### src/rtl/gate_stream_encoder.sv
// Serializes one garbled-gate record into the byte stream consumed by the gate
// deserializer, with first/last byte markers for SPI framing.
module gate_stream_encoder #(
  parameter int ID_BYTES   = 3,
  parameter int CTXT_BYTES = 16
) (
  input  logic                    clk,
  input  logic                    rst_n,
  input  logic                    gate_valid,
  output logic                    gate_ready,
  input  logic [1:0]              gate_type,
  input  logic [8*ID_BYTES-1:0]   id_1,
  input  logic [8*ID_BYTES-1:0]   id_2,
  input  logic [8*ID_BYTES-1:0]   gate_id,
  input  logic [8*CTXT_BYTES-1:0] ctxt_1,
  input  logic [8*CTXT_BYTES-1:0] ctxt_2,
  input  logic [8*CTXT_BYTES-1:0] ctxt_3,
  output logic [7:0]              out_data,
  output logic                    out_valid,
  input  logic                    out_ready,
  output logic                    out_first,
  output logic                    out_last,
  output logic                    error
);

  localparam int MAX_BYTES = (ID_BYTES > CTXT_BYTES) ? ID_BYTES : CTXT_BYTES;
  localparam int CNT_W     = (MAX_BYTES > 1) ? $clog2(MAX_BYTES) : 1;
  localparam logic [CNT_W-1:0] ID_LAST   = CNT_W'(ID_BYTES - 1);
  localparam logic [CNT_W-1:0] CTXT_LAST = CNT_W'(CTXT_BYTES - 1);
  localparam logic [1:0] T_AND = 2'd0;
  localparam logic [1:0] T_BUF = 2'd2;
  localparam logic [1:0] T_ILL = 2'd3;

  typedef enum logic [2:0] {S_IDLE, S_HDR, S_ID1, S_ID2, S_CTXT, S_GID} state_t;

  state_t             state, state_nxt;
  logic [CNT_W-1:0]   cnt, cnt_nxt;
  logic [1:0]         idx, idx_nxt;
  logic               err, err_nxt;
  logic               hs;
  logic               accept;

  logic [1:0]              type_p0;
  logic [8*ID_BYTES-1:0]   id1_p0, id2_p0, gid_p0;
  logic [8*CTXT_BYTES-1:0] ctxt1_p0, ctxt2_p0, ctxt3_p0;

  function automatic logic [7:0] id_byte(input logic [8*ID_BYTES-1:0] v,
                                         input logic [CNT_W-1:0] i);
    return 8'(v >> {i, 3'b000});
  endfunction

  function automatic logic [7:0] ctxt_byte(input logic [8*CTXT_BYTES-1:0] v,
                                           input logic [CNT_W-1:0] i);
    return 8'(v >> {i, 3'b000});
  endfunction

  assign hs     = (state != S_IDLE) && out_ready;
  assign accept = (state == S_IDLE) && gate_valid;

  // Record latch: inputs are don't-care once accepted
  always_ff @(posedge clk) begin
    if (accept) begin
      type_p0  <= gate_type;
      id1_p0   <= id_1;
      id2_p0   <= id_2;
      gid_p0   <= gate_id;
      ctxt1_p0 <= ctxt_1;
      ctxt2_p0 <= ctxt_2;
      ctxt3_p0 <= ctxt_3;
    end
  end

  always_ff @(posedge clk or negedge rst_n) begin
    if (!rst_n) begin
      state <= S_IDLE;
      cnt   <= '0;
      idx   <= 2'd1;
      err   <= 1'b0;
    end else begin
      state <= state_nxt;
      cnt   <= cnt_nxt;
      idx   <= idx_nxt;
      err   <= err_nxt;
    end
  end

  always_comb begin
    state_nxt = state;
    cnt_nxt   = cnt;
    idx_nxt   = idx;
    err_nxt   = 1'b0;
    case (state)
      S_IDLE: if (gate_valid) begin
        if (gate_type == T_ILL) begin
          err_nxt = 1'b1;
        end else begin
          state_nxt = S_HDR;
          cnt_nxt   = '0;
        end
      end
      S_HDR: if (hs) begin
        state_nxt = S_ID1;
        cnt_nxt   = '0;
      end
      S_ID1: if (hs) begin
        if (cnt == ID_LAST) begin
          cnt_nxt   = '0;
          state_nxt = (type_p0 == T_BUF) ? S_IDLE : S_ID2;
        end else begin
          cnt_nxt = cnt + 1'b1;
        end
      end
      S_ID2: if (hs) begin
        if (cnt == ID_LAST) begin
          cnt_nxt   = '0;
          idx_nxt   = 2'd1;
          state_nxt = (type_p0 == T_AND) ? S_CTXT : S_GID;
        end else begin
          cnt_nxt = cnt + 1'b1;
        end
      end
      S_CTXT: if (hs) begin
        if (cnt == CTXT_LAST) begin
          cnt_nxt = '0;
          if (idx == 2'd3) state_nxt = S_GID;
          else             idx_nxt   = idx + 2'd1;
        end else begin
          cnt_nxt = cnt + 1'b1;
        end
      end
      S_GID: if (hs) begin
        if (cnt == ID_LAST) begin
          cnt_nxt   = '0;
          state_nxt = S_IDLE;
        end else begin
          cnt_nxt = cnt + 1'b1;
        end
      end
      default: state_nxt = S_IDLE;
    endcase
  end

  // Outputs depend only on registered state, so they hold through sink stalls
  always_comb begin
    gate_ready = (state == S_IDLE);
    out_valid  = (state != S_IDLE);
    out_first  = (state == S_HDR);
    out_last   = ((state == S_ID1) && (type_p0 == T_BUF) && (cnt == ID_LAST)) ||
                 ((state == S_GID) && (cnt == ID_LAST));
    error      = err;
    out_data   = 8'h00;
    case (state)
      S_HDR:  out_data = {6'b0, type_p0};
      S_ID1:  out_data = id_byte(id1_p0, cnt);
      S_ID2:  out_data = id_byte(id2_p0, cnt);
      S_CTXT: begin
        case (idx)
          2'd1:    out_data = ctxt_byte(ctxt1_p0, cnt);
          2'd2:    out_data = ctxt_byte(ctxt2_p0, cnt);
          default: out_data = ctxt_byte(ctxt3_p0, cnt);
        endcase
      end
      S_GID:  out_data = id_byte(gid_p0, cnt);
      default: out_data = 8'h00;
    endcase
  end

endmodule

### config.mk
export PLATFORM = asap7
export DESIGN_NAME = gate_stream_encoder
export DESIGN_NICKNAME = d
export VERILOG_FILES = /design/src/rtl/gate_stream_encoder.sv
export SDC_FILE = /design/constraint.sdc
export NUM_CORES = 1
export LEC_CHECK = 0
export BUFFER_PORTS_ARGS = -buffer_cell BUFx2_ASAP7_75t_R
export CORE_ASPECT_RATIO = 1.4
export CORE_UTILIZATION = 60
export CORNER = BC
export CTS_CLUSTER_DIAMETER = 20
export DETAILED_ROUTE_END_ITERATION = 10
export PLACE_DENSITY = 0.87
export SETUP_SLACK_MARGIN = 2.0
export SKIP_CTS_REPAIR_TIMING = 1
export SYNTH_ARGS = -nofsm -noshare
export SYNTH_HDL_FRONTEND = slang
export SYNTH_SLANG_ARGS = --single-unit
### constraint.sdc
# times in ps, capacitances in fF
create_clock -name clk -period 590 [get_ports clk]
set_input_delay 29.5 -clock clk [delete_from_list [all_inputs] [get_ports clk]]
set_output_delay 29.5 -clock clk [all_outputs]
set_load 2 [all_outputs]
# Word-level counts from Yosys, hierarchy flattened
# Index checks and enable logic that the tools add are counted.
dict set report totals {
  ff_bits 468
  latch_bits 0
  ramBits 0
  rom_bits 0
  inputBits 462
  out_inout_bits 13
  word_cells 94
  mem_count 0
}
dict set report op_classes {
  addsub 2
  n_mul 0
  n_div 0
  n_lt_le_gt_ge 0
  n_eq_ne 26
  n_shift 6
  n_mux 34
  n_bitwise 0
  n_reduce_logical 15
}
# cell count
set op_table {}
lappend op_table {{>> shifter 128 x 7 -> 8 bit} 3}
lappend op_table {{>> shifter 24 x 7 -> 8 bit} 3}
lappend op_table {{one-hot mux 8 bit (5 select lines)} 1}
lappend op_table {{2-to-1 mux 3 bit} 12}
lappend op_table {{2-to-1 mux 4 bit} 7}
lappend op_table {{!= test 2 bit (second input constant)} 12}
lappend op_table {{one-hot mux 3 bit (6 select lines)} 1}
lappend op_table {{one-hot mux 4 bit (4 select lines)} 1}
lappend op_table {{one-hot mux 8 bit (2 select lines)} 1}
lappend op_table {{2-to-1 mux 2 bit} 6}
lappend op_table {{AND reduction 12 bit} 1}
lappend op_table {{AND reduction 6 bit} 2}
lappend op_table {{== test 2 bit (second input constant)} 4}
lappend op_table {{== test 3 x 2 -> 1 bit (second input constant)} 2}
lappend op_table {{== test 3 bit (second input constant)} 2}
lappend op_table {{logical AND 1 bit} 5}
lappend op_table {{adder 4 x 1 -> 4 bit (second input constant)} 1}
lappend op_table {{== test 4 x 2 -> 1 bit (second input constant)} 1}
lappend op_table {{== test 4 bit (second input constant)} 1}
lappend op_table {{2-to-1 mux 1 bit} 4}
lappend op_table {{!= test 2 x 1 -> 1 bit (second input constant)} 2}
lappend op_table {{one-hot mux 2 bit (2 select lines)} 1}
lappend op_table {{nonzero test 4 bit} 1}
lappend op_table {{== test 3 x 1 -> 1 bit (second input constant)} 1}
lappend op_table {{8 further kinds} 8}

# Longest topological paths before layout
# Gate-level depths: netlist (run 1).
dict set report depth {
  ltp_word 5
  mapped_depth 9
  ltp_nobuf 6
}

# Least setup slack after synthesis (run 1)
# No wires, ideal clock.
dict set report synth_timing {
  kind {register -> output}
  from {reg state[2]}
  to {out out_data[6]}
  arrival_time_ps 206.7
  required_time_ps 560.5
  slack_ps 353.8
  path_stages_with_launch 8
  n_path_buf 2
  path_cell_list {DFFASRHQNx1 BUFx3 OR3x1 BUFx2 OA22x2 AO33x2 OAI22x1 AO221x1}
}
dict set report synth_via {
  elab_chain_cells 2
  elab_cells_between_ends 6
  classes_between {eq/ne: 5; mux: 1}
}
# item line
set synth_lines {}
lappend synth_lines {{from (decl)} 36} ;# state_t state, state_nxt;
lappend synth_lines {{from (signal assigned)} 80} ;# state <= state_nxt;
lappend synth_lines {{== test 3 bit, or another cell as far along} 152} ;# case (state)
lappend synth_lines {{one-hot mux 8 bit (5 select lines) *} 152}
lappend synth_lines {{to (decl)} 18} ;# output logic [7:0] out_data,
# Every way passes the cells marked *; elsewhere a longest branch is shown, timed or not.

# Final worst setup path (run 1)
dict set report layout_timing {
  from {reg cnt[0]}
  to {out out_data[2]}
}
dict set report layout_via {
  elab_chain_cells 3
  elab_cells_between_ends 8
  classes_between {shift: 6; mux: 2}
}
# item line
set layout_lines {}
lappend layout_lines {{from (decl)} 37} ;# logic [CNT_W-1:0] cnt, cnt_nxt;
lappend layout_lines {{from (signal assigned)} 81} ;# cnt <= cnt_nxt;
lappend layout_lines {{>> shifter 128 x 7 -> 8 bit} 54} ;# return 8'(v >> {i, 3'b000});
lappend layout_lines {{one-hot mux 8 bit (2 select lines)} 157} ;# case (idx)
lappend layout_lines {{one-hot mux 8 bit (5 select lines) *} 152}
# Marked as above.

==> results by group, run 1 <==
Worst setup path
  • Critical path type: register to output port
  • CP Capture Type: output port
  • CP arrival: around 430 ps
  • CP Cell Sequence: BUFx6f > BUFx3 > AND2x2 > AO21x1 > AO22x1 > OR3x1 > AOI21x1 > OR4x1 > BUFx2
  • Worst path required time: 561 ps
  • Family with the most delay on the worst path: buffers and inverters
  • Max Fanout on Critical Path: ~140
  • Crit-path max cell delay: 62 ps
  • Critical path's slowest cell: BUFx3
  • Buf/Inv on CP: 3
  • Startpoint Class: register

Power and ir drop
  • PwrDens: 18,600 nW/um^2
  • P_leak: between 0.2 and 0.25 uW
  • Total Power: a little over 7000 uW
  • VDD IR-drop max: around 6600 uV

Synthesis
  • Synth Instances: 2,379
  • Most numerous cell in the Yosys netlist: AO21x1
  • Yosys Warn Count: 1
  • XOR/XNOR share of the synthesized area: 0.00104
  • Count of cell types in the netlist: 39
  • Most used DFF post-synth: DFFHQNx1
  • Synth Register Bits: 468
  • Post-synthesis simple-gate area fraction: 0.237
  • Mapped Area: 309 sq um
  • Post-synthesis adder-cell area fraction: 0
  • Seq/Total Area, Yosys: 0.444
  • Ranking of synthesized cells by area: DFFHQNx1 (43%), AO21x1 (16%), NOR2x1 (13%)
  • Commonest cells in the netlist: AO21x1 (578), NOR2x1 (460), DFFHQNx1 (458), AND2x2 (116), BUFx2 (108)
  • Largest family of logic cells by synthesized area: compound AO/OA/AOI/OAI gates
  • Top-area cell type share of the netlist area: 0.432
  • Post-synthesis async set-or-reset flop share: 0.0214
  • Mean Syn Cell Area: between 0.1 and 0.15 sq um
  • Leading area contributor after synthesis: DFFHQNx1
  • Post-synthesis compound-gate area fraction: 0.255

STA
  • Number of hold violations in the final report: between 200 and 300
  • Final Max Tran Viols: 37
  • Setup-failing EPs final: 0
  • Worst Clk Skew: slightly above 9 ps
  • Worst-Margin Slew: ~340 ps
  • Max Freq: between 2 and 2.5 GHz
  • RSZ-0062 raised after global routing: false
  • Setup ws final: between 100 and 150 ps
  • Max_slew headroom: -0.0673
  • Min Tclk post-route: between 400 and 500 ps
  • WHS: -37.0 ps
  • Crit share post-route: 0.783
  • Setup TNS Final: 0 ps

Detailed routing
  • Drt initial violations: 776
  • DRC violations left: 0
  • Drt pass-1 iters: 4
  • Total Wirelength: 9520 microns
  • Routed Antenna Nets: 0
  • Vias per cell: 7.60
  • Routed wire length per instance: between 2 and 3 microns
  • Vias: roughly 27,000

Flow run
  • Max Cap Viol: 0

Floorplan
  • Ports: 475
  • Starting Density: 0.605
  • Die width: 21.2 microns
  • Rows: 99
  • Core area: approximately 500 sq um
  • Die Span Y: roughly 29 microns
  • Die area: a little over 600 sq um

Clock network
  • Worst-Skew Late Latency: around 75 ps
  • Clock tree buffer depth: 3
  • Clock root buffer: BUFx8
  • CTS tree: done
  • CTS Buf Count: 23
  • Clk sinks: between 400 and 500
  • H-tree levels: 1
  • Clock slew at reported path FFs: approximately 21 ps

Run status
  • Failing checks: negative hold slack, max-slew violations
  • Status: complete, but fails checks

Finish
  • Area grow syn2layout: 26.5%
  • Register area: 137 sq um
  • Area of the multi-input gates: about 150 sq um
  • Fill cell count: between 1,500 and 2,000
  • Fin nets: ~3,800
  • ANT cells: 0
  • Fraction of layout cells with a size suffix above 1: 0.427

Placement
  • DP Worst Slack: between 200 and 250 ps
  • Dpl hpwl: between 5000 and 6000 microns
  • Placer Congestion: about 0.6
  • Port bufs: 474

GRT
  • Grt total ovfl: 0
  • Global-route usage over all layers: 0.149
  • Vias in the first global route: approximately 21,000
  • First-pass GRT wire length: about 12,000 microns
  • Largest net degree at the start of global routing: between 100 and 150

Hold path
  • Type of the tightest min-delay check: input pin to register
-- cell families (layout without fill, tap and decap cells) --
kind of cell	after synthesis	count (layout)
AO/OA/AOI/OAI	807	807
XOR/XNOR	2	2
buffers and inverters	273	1216
flip-flops	468	468
other	1	10
AND/OR/NAND/NOR	828	828
-- area by class of cell --
cell class,instances,area share
sequential,468,0.351
tap,198,0.0148
clock inverter,8,0.00320
clock buffer,34,0.0228
multi-input combinational,1637,0.391
inverter,83,0.00939
tie,10,0.00112
timing repair buffer,1091,0.207
-- worst register-to-register path: cells and delay by family, from the launching register on --
kind | cells | stage delay (ps)
DFF | 1 | 97
AOI/OAI and AO/OA | 1 | 18
buffers and inverters | 2 | 85
and+or+nand+nor | 3 | 221
-- state kept, by name, indices dropped and copies added, names as in the netlist, 2 cells and up --
signal    cells
id1_p0       24
cnt           4
idx           2
ctxt3_p0    128
id2_p0       24
ctxt1_p0    128
ctxt2_p0    128
gid_p0       24
state         3
type_p0       2
-- metal layers --
metal	vias to the layer above	global-route usage	wire length (microns)
M6	4	0	5
M7	-	0.00128	12
M4	434	0.0437	1330
M2	13853	0.329	2770
M5	8	0.0410	589
M3	2582	0.310	4810
M1	9925	-	-
-- path summary, 6_finish.rpt --
kind,start,to,slack (ps),depth (start not counted)
worst max-delay path,cnt[0],out_data[2],128,9
worst min-delay path,ctxt_1[23],ctxt1_p0[23],-37,2
worst max register to register,state[2],ctxt1_p0[36],165,6
worst min register to register,ctxt3_p0[79],ctxt3_p0[79],49,2
max in group asynchronous,rst_n,idx[0],546,6
min in group asynchronous,rst_n,state[1],14,6
-- where the power goes --
part	switching, uW	internal [uW]	total (uW)	leakage, uW
sequential	511	2330	2840	0.0723
combinational	1590	1970	3560	0.154
clock	443	439	882	0.00967
-- stage by stage --
stage / utilization / cell area, sq um / hold WS, ps / std cells
final: 0.766 / 391 / -37.0 / 3529
after CTS: 0.681 / 348 / -48.8 / 2938
after floorplan: - / 310 / 3.71 / 2388
after global routing: 0.766 / 391 / -37.1 / 3529
after detailed placement: 0.661 / 338 / 33.4 / 2896
after global placement: 0.661 / 338 / 33.7 / 2896
-- placed cells by master (no fill, tap or decap), types with 10 or more instances in the layout --
master and n:
AND2x2 116, AND3x1 30, AO21x1 578, AO22x1 32, AOI21x1 23, AOI22x1 20, BUFx16f 21, BUFx2 1066
BUFx3 16, DFFASRHQNx1 10, DFFHQNx1 458, INVx1 81, NAND2x1 77, NOR2x1 460, OA211x2 100, OA21x2 18
OA22x2 10, OR2x2 33, OR3x1 65, OR4x1 32, TIEHIx1 10
Note: power is estimated with default switching activity, not from simulation.
==> inputs of run 2 (changes only) <==
ABC_AREA = 1   (was default)
CORE_UTILIZATION = 52   (was 60)
PLACE_DENSITY = 0.79   (was 0.87)
clock period = 378 ps   (was 590 ps; I/O delays follow)
==> run 2 against run 1 <==
  * The flow finishes with violations (negative hold slack)
  * Sequential share of layout area down 2.7 points
  * Routed wire length up 2.0%
  * Clock power up 49%
  * First-iteration DRC count down 11%
  * Critical path type unchanged
  * Clock skew down 3.0 ps
  * Die area up 23%
  * Worst setup slack worse by 110 ps
  * Global-route usage down 1.8 points
  * Total power up 56%
==> results by group, run 2 <==
Run status
  • Status: complete, but fails checks
  • Failing checks: negative hold slack

STA
  • Final Max Tran Viols: 0 (-100%)
  • Setup-failing EPs final: 0 (unchanged)
  • Worst Clk Skew: 6.35 ps (-3.01 ps)
  • Max Freq: around 2.7 GHz
  • Setup ws final: 13.8 ps (-114 ps)
  • Number of hold violations in the final report: 460 (+69%)
  • Max_slew headroom: 0.564 (+0.631)
  • RSZ-0062 raised after global routing: true
  • WHS: -45.5 ps (-8.52 ps)
  • Min Tclk post-route: roughly 360 ps
  • Setup TNS Final: 0 ps (unchanged)
  • Worst-Margin Slew: 140 ps (-202 ps)
  • Crit share post-route: 0.963

Clock network
  • Clock root buffer: BUFx8
  • Clock slew at reported path FFs: 19 ps (-2 ps)
  • H-tree levels: 1 (unchanged)
  • Worst-Skew Late Latency: 72 ps (-2 ps)
  • CTS tree: done
  • Clock tree buffer depth: 3 (unchanged)
  • Clk sinks: 468 (unchanged)
  • CTS Buf Count: 23 (unchanged)

Detailed routing
  • Drt pass-1 iters: 4 (unchanged)
  • DRC violations left: 0 (unchanged)
  • M3 Wirelength: 4950 microns (+3.1%)
  • Drt initial violations: 691 (-11%)
  • Vias: 27,210 (+1.5%)
  • Wl on M2: 3220 microns (+16%)
  • Routed wire length per instance: 2.49 microns (-7.7%)
  • Total Wirelength: 9710 microns (+2.0%)
  • Vias per cell: 6.98 (-8.1%)
  • Routed Antenna Nets: 0 (unchanged)
  • M4 wire length: 1150 microns (-14%)

Worst setup path
  • Critical path's slowest cell: DFFASRHQNx1
  • CP Capture Type: output port
  • Worst r2r src: state[0]
  • Startpoint Class: register
  • Critical path type: register to output port
  • Reg2reg end: ctxt1_p0[24]
  • Crit-path max cell delay: 60 ps (-2 ps)
  • Worst path required time: 359 ps (-201 ps)
  • Buf/Inv on CP: 2 (-1)
  • Cells on worst reg2reg path: 6 (unchanged)
  • FF-to-FF setup slack: 87 ps (-79 ps)
  • Max Fanout on Critical Path: 78 (-43%)
  • Family with the most delay on the worst path: simple AND/OR/NAND/NOR gates
  • CP Cell Sequence: BUFx6f > AND2x2 > AOI211x1 > NOR2x1 > NOR2x1 > OAI21x1 > NAND2x1 > OAI21x1 > NAND2x2 > BUFx2
  • CP arrival: 345 ps (-87 ps)

Hold path
  • Type of the tightest min-delay check: input pin to register
  • Endpoint, Worst Hold: ctxt1_p0[53]
  • Cells on Worst Hold Path: 2 (unchanged)
  • Hold_sp: ctxt_1[53]

Synthesis
  • Leading area contributor after synthesis: DFFHQNx1
  • Ranking of synthesized cells by area: DFFHQNx1 (40%), NOR2x1 (18%), AO21x1 (13%)
  • Synth Instances: 2,624 (+10%)
  • Most used DFF post-synth: DFFHQNx1
  • Synth Register Bits: 468 (unchanged)
  • Yosys Warn Count: 1 (unchanged)
  • Mapped Area: 337 sq um (+8.8%)
  • Seq/Total Area, Yosys: 0.408 (-0.0360)
  • Post-synthesis async set-or-reset flop share: 0.0214 (unchanged)
  • Mean Syn Cell Area: 0.128 sq um (-1.3%)
  • Most numerous cell in the Yosys netlist: NOR2x1
  • Commonest cells in the netlist: NOR2x1 (686), AO21x1 (508), DFFHQNx1 (458), OAI21x1 (201), INVx1 (157)
  • Count of cell types in the netlist: 35 (-10%)
  • Top-area cell type share of the netlist area: 0.397 (-0.0350)

GRT
  • Largest net degree at the start of global routing: 123 (-12%)
  • Grt total ovfl: 0 (unchanged)
  • Vias in the first global route: 21,953 (+4.4%)
  • First-pass GRT wire length: 12,500 microns (+7.9%)
  • Global-route usage over all layers: 0.131 (-0.0180)

Placement
  • Dpl hpwl: 6440 microns (+10%)
  • Placer Congestion: 0.592 (-1.4%)
  • DP Area: 365 sq um (+7.9%)
  • DP Worst Slack: 46.7 ps (-176 ps)
  • Port bufs: 474 (unchanged)

Floorplan
  • Starting Density: 0.524 (-0.0815)
  • Die width: 23.5 microns (+11%)
  • Die area: 754 sq um (+23%)
  • Core area: 642 sq um (+26%)
  • Die Span Y: 32.1 microns (+11%)
  • Rows: 111 (+12%)
  • Ports: 475 (unchanged)

Finish
  • Most frequent cells in the layout: BUFx2 (1,124), NOR2x1 (686), AO21x1 (508), DFFHQNx1 (458), OAI21x1 (201)
  • Area grow syn2layout: 25.8%
  • Post-route cell area: 423 sq um (+8.2%)
  • Fraction of layout cells with a size suffix above 1: 0.374 (-0.0531)
  • Fin nets: 4,126 (+9.3%)
  • Commonest non-fill, non-tap cell in the layout: BUFx2
  • Fill cell count: 2,862 (+45%)
  • ANT cells: 0 (unchanged)
  • Biggest regs: ctxt1_p0: 128 flops, ctxt2_p0: 128 flops, ctxt3_p0: 128 flops

Power and ir drop
  • PwrDens: 26,900 nW/um^2 (+44%)
  • VDD IR-drop max: 13,400 uV (+100%)
  • P_leak: 0.248 uW (+5.1%)

Flow run
  • Max Cap Viol: 0 (unchanged)
## run 2: final cells by class
cell class,count,area [sq um],share of cell area
Clock buffer,32,8.46,0.0200
Clock inverter,7,0.685,0.00162
Inverter,166,7.57,0.0179
Multi-Input combinational cell,1803,172,0.407
Sequential cell,468,137,0.324
Tap cell,222,6.47,0.0153
Tie cell,10,0.437,0.00103
Timing Repair Buffer,1191,90.0,0.213
Timing Repair inverter,1,0.0583,0.000138
## run 2: through the flow
stage	std cells	hold WS (ps)	utilization	total power (uW)
final	3900	-45.5	0.659	11400
after global routing	3900	-47.9	0.659	11700
after CTS	3230	-59.4	0.582	10600
after detailed placement	3191	22.0	0.567	9300
after global placement	3191	22.0	0.567	9260
after floorplan	2633	-6.89	-	8820
## run 2: worst max-delay path by stage
stage                 from          end  depth (start not counted)
floorplan           cnt[0]  out_data[3]                         13
detailed placement  cnt[0]  out_data[1]                         11
finish              cnt[0]  out_data[3]                         10
global route        cnt[0]  out_data[4]                         10
global placement    cnt[0]  out_data[1]                         11
CTS                 cnt[0]  out_data[1]                         11
## run 2: metal layers
layer / GRT usage / part of all wire / vias to the layer above
M7: 0 / 0.00041 / -
M6: 0 / 0.00010 / 4
M5: 0.0317 / 0.040 / 4
M4: 0.0355 / 0.12 / 306
M3: 0.268 / 0.51 / 1935
M2: 0.302 / 0.33 / 14416
M1: - / - / 10545
## run 2: kinds of logic after synthesis
logic type                 after synthesis  synth area share
and+or+nand+nor                        915             0.245
buffers and inverters                  354            0.0808
DFF                                    468             0.408
adders and majority gates                1          0.000390
other                                    1          0.000130
AOI/OAI and AO/OA                      884             0.265
xor gates and xnor gates                 1          0.000476
## run 2: report_power, final
group | switching, uW | total, uW | internal [uW] | leakage (uW)
clock | 670 | 1310 | 639 | 0.00887
sequential | 808 | 4430 | 3620 | 0.0724
combinational | 2920 | 5640 | 2720 | 0.167
==> inputs of run 3 (changes only) <==
clock period = 330 ps   (was 378 ps; I/O delays follow)
==> run 3 against run 2 <==
  * The run ends with negative hold slack, negative setup slack unresolved
  * Highest routed layer unchanged
  * Count of clock-buffer cells in the layout rose by 2
  * Core utilization rose by 2.2 points
  * Via count rose by 1.8%
  * Sequential share of layout area fell by 1.1 points
  * Combinational power rose by 21%
  * Total power rose by 18%
  * Critical path type unchanged
  * Largest cell class unchanged
==> results by group, run 3 (synthesis results as in run 2) <==
STA
  • Worst Clk Skew: 6.82 ps (+0.476 ps)
  • Worst-Margin Slew: 159 ps (+19.1 ps)
  • Final Max Tran Viols: 0 (unchanged)
  • WHS: -48.3 ps (-2.72 ps)
  • Min Tclk post-route: ~340 ps
  • Max Freq: 2.92 GHz
  • Crit share post-route: 1.04
  • Max_slew headroom: 0.504 (-0.0596)
  • Setup ws final: -12.9 ps (-26.7 ps)
  • Number of hold violations in the final report: 464 (+0.87%)
  • Setup-failing EPs final: 8 (+8)
  • RSZ-0062 raised after global routing: true

Clock network
  • Clock root buffer: BUFx8
  • CTS Buf Count: 23 (unchanged)
  • Worst-Skew Late Latency: 74 ps (about the same)
  • Clock tree buffer depth: 3 (unchanged)
  • H-tree levels: 1 (unchanged)
  • Clk sinks: 468 (unchanged)
  • CTS tree: done
  • Clock slew at reported path FFs: 19 ps (about the same)

Worst setup path
  • Buf/Inv on CP: 6 (+4)
  • Crit-path max cell delay: 44 ps (-16 ps)
  • Worst path required time: 314 ps (-46 ps)
  • Critical path type: register to output port
  • Critical path's slowest cell: DFFASRHQNx1
  • Family with the most delay on the worst path: buffers and inverters
  • CP arrival: 326 ps (-19 ps)
  • CP Cell Sequence: BUFx3 > BUFx6f > INVx8 > BUFx16f > BUFx6f > NOR2x2 > OAI21x1 > AO21x1 > AO21x1 > AOI21x1 > OAI21x1 > NAND2x2 > BUFx6f
  • Most frequent CP cell: BUFx6f
  • Max Fanout on Critical Path: 15 (-81%)
  • CP Capture Type: output port
  • Startpoint Class: register

GRT
  • Grt total ovfl: 0 (unchanged)
  • Largest net degree at the start of global routing: 130 (+5.7%)
  • First-pass GRT wire length: 12,400 microns (-0.66%)
  • M3 usage: 0.269 (+0.000388)
  • Busiest metal layer after global routing: M2
  • Vias in the first global route: 21,993 (+0.18%)
  • M4 GRT Util: 0.0340 (-0.00158)
  • Global-route usage over all layers: 0.130 (-0.00104)
  • M2 usage: 0.301 (-0.00115)

Detailed routing
  • Vias per cell: 6.95 (-0.45%)
  • DRC violations left: 0 (unchanged)
  • Wl on M2: 3300 microns (+2.6%)
  • Drt pass-1 iters: 4 (unchanged)
  • Routed wire length per instance: 2.47 microns (-0.89%)
  • Total Wirelength: 9830 microns (+1.3%)
  • Routed Antenna Nets: 0 (unchanged)
  • M4 wire length: 1150 microns (+0.35%)
  • Drt initial violations: 570 (-18%)
  • M3 Wirelength: 5030 microns (+1.5%)
  • Vias: 27,691 (+1.8%)

Run status
  • Status: complete, but fails checks
  • Failing checks: negative hold slack, negative setup slack

Hold path
  • Type of the tightest min-delay check: input pin to register

Placement
  • DP Worst Slack: 36.7 ps (-9.99 ps)
  • DP Area: 366 sq um (+0.48%)
  • Cell count after placement: 3,199 (+0.25%)
  • Placer Congestion: 0.614 (+3.8%)
  • Port bufs: 474 (unchanged)
  • Dpl hpwl: 6460 microns (+0.30%)

Finish
  • Biggest regs: ctxt1_p0: 128 flops, ctxt2_p0: 128 flops, ctxt3_p0: 128 flops
  • Non-filler cells, final: 3,987 (+2.2%)
  • Most frequent cells in the layout: BUFx2 (1,137), NOR2x1 (675), AO21x1 (508), DFFHQNx1 (458), OAI21x1 (201)
  • Commonest non-fill, non-tap cell in the layout: BUFx2
  • Post-route cell area: 438 sq um (+3.4%)
  • Fin nets: 4,210 (+2.0%)
  • Area grow syn2layout: 30.1%
  • ANT cells: 0 (unchanged)
  • Fraction of layout cells with a size suffix above 1: 0.393 (+0.0192)

Floorplan
  • Die Span Y: 32.1 microns (unchanged)
  • Core area: 642 sq um (unchanged)
  • Rows: 111 (unchanged)
  • Ports: 475 (unchanged)
  • Starting Density: 0.524 (unchanged)
  • Die width: 23.5 microns (unchanged)
  • Die area: 754 sq um (unchanged)

Power and ir drop
  • PwrDens: 30,700 nW/um^2 (+14%)
  • VDD IR-drop max: 15,000 uV (+12%)
  • P_leak: 0.264 uW (+6.4%)

Flow run
  • Max Cap Viol: 0 (unchanged)
## run 3: changes by cell type in the layout (fill, tap and decap cells not counted), moves of 7 or more
cell	before	now
BUFx3	44	73
BUFx6f	17	41
BUFx2	1124	1137
NOR2x2	8	20
NOR2x1	686	675
NAND2x1	103	96
## run 3: power breakdown
group	switching, uW	internal, uW
clock	787	783
sequential	916	4150
combinational	3440	3380
## run 3: area by class of cell
class | instances | area [sq um]
well taps | 222 | 6.47
clock inverters | 8 | 1.50
multi-input cells | 1803 | 174
clock buffers | 34 | 8.97
repair buffers | 1274 | 102
tie cells | 10 | 0.437
fillers | 2879 | 205
flip-flops and latches | 468 | 137
repair inverters | 2 | 0.175
inverters | 166 | 7.63
## run 3: final timing paths
kind,from,to,slack (ps),depth (start not counted)
setup / recovery,cnt[0],out_data[3],-13,13
hold / removal,ctxt_2[109],ctxt2_p0[109],-48,2
setup reg to reg,state[1],ctxt1_p0[61],21,8
hold reg to reg,idx[0],idx[0],46,1
max in group asynchronous,rst_n,cnt[1],285,8
min in group asynchronous,rst_n,idx[0],3,7
## run 3: metrics by stage
stage               setup TNS, ps  total power [uW]   util
floorplan                       0             10100      -
global placement                0             10600  0.570
detailed placement              0             10700  0.570
CTS                          -386             12200  0.586
global route                 -176             13800  0.682
finish                      -81.2             13500  0.682
## run 3: per-layer routing
layer  vias to the layer above  share of wire
M6                           4              0
M3                        1889           0.51
M2                       14785           0.34
M4                         293           0.12
M1                       10716              -
M5                           4          0.036
M7                           -        0.00020
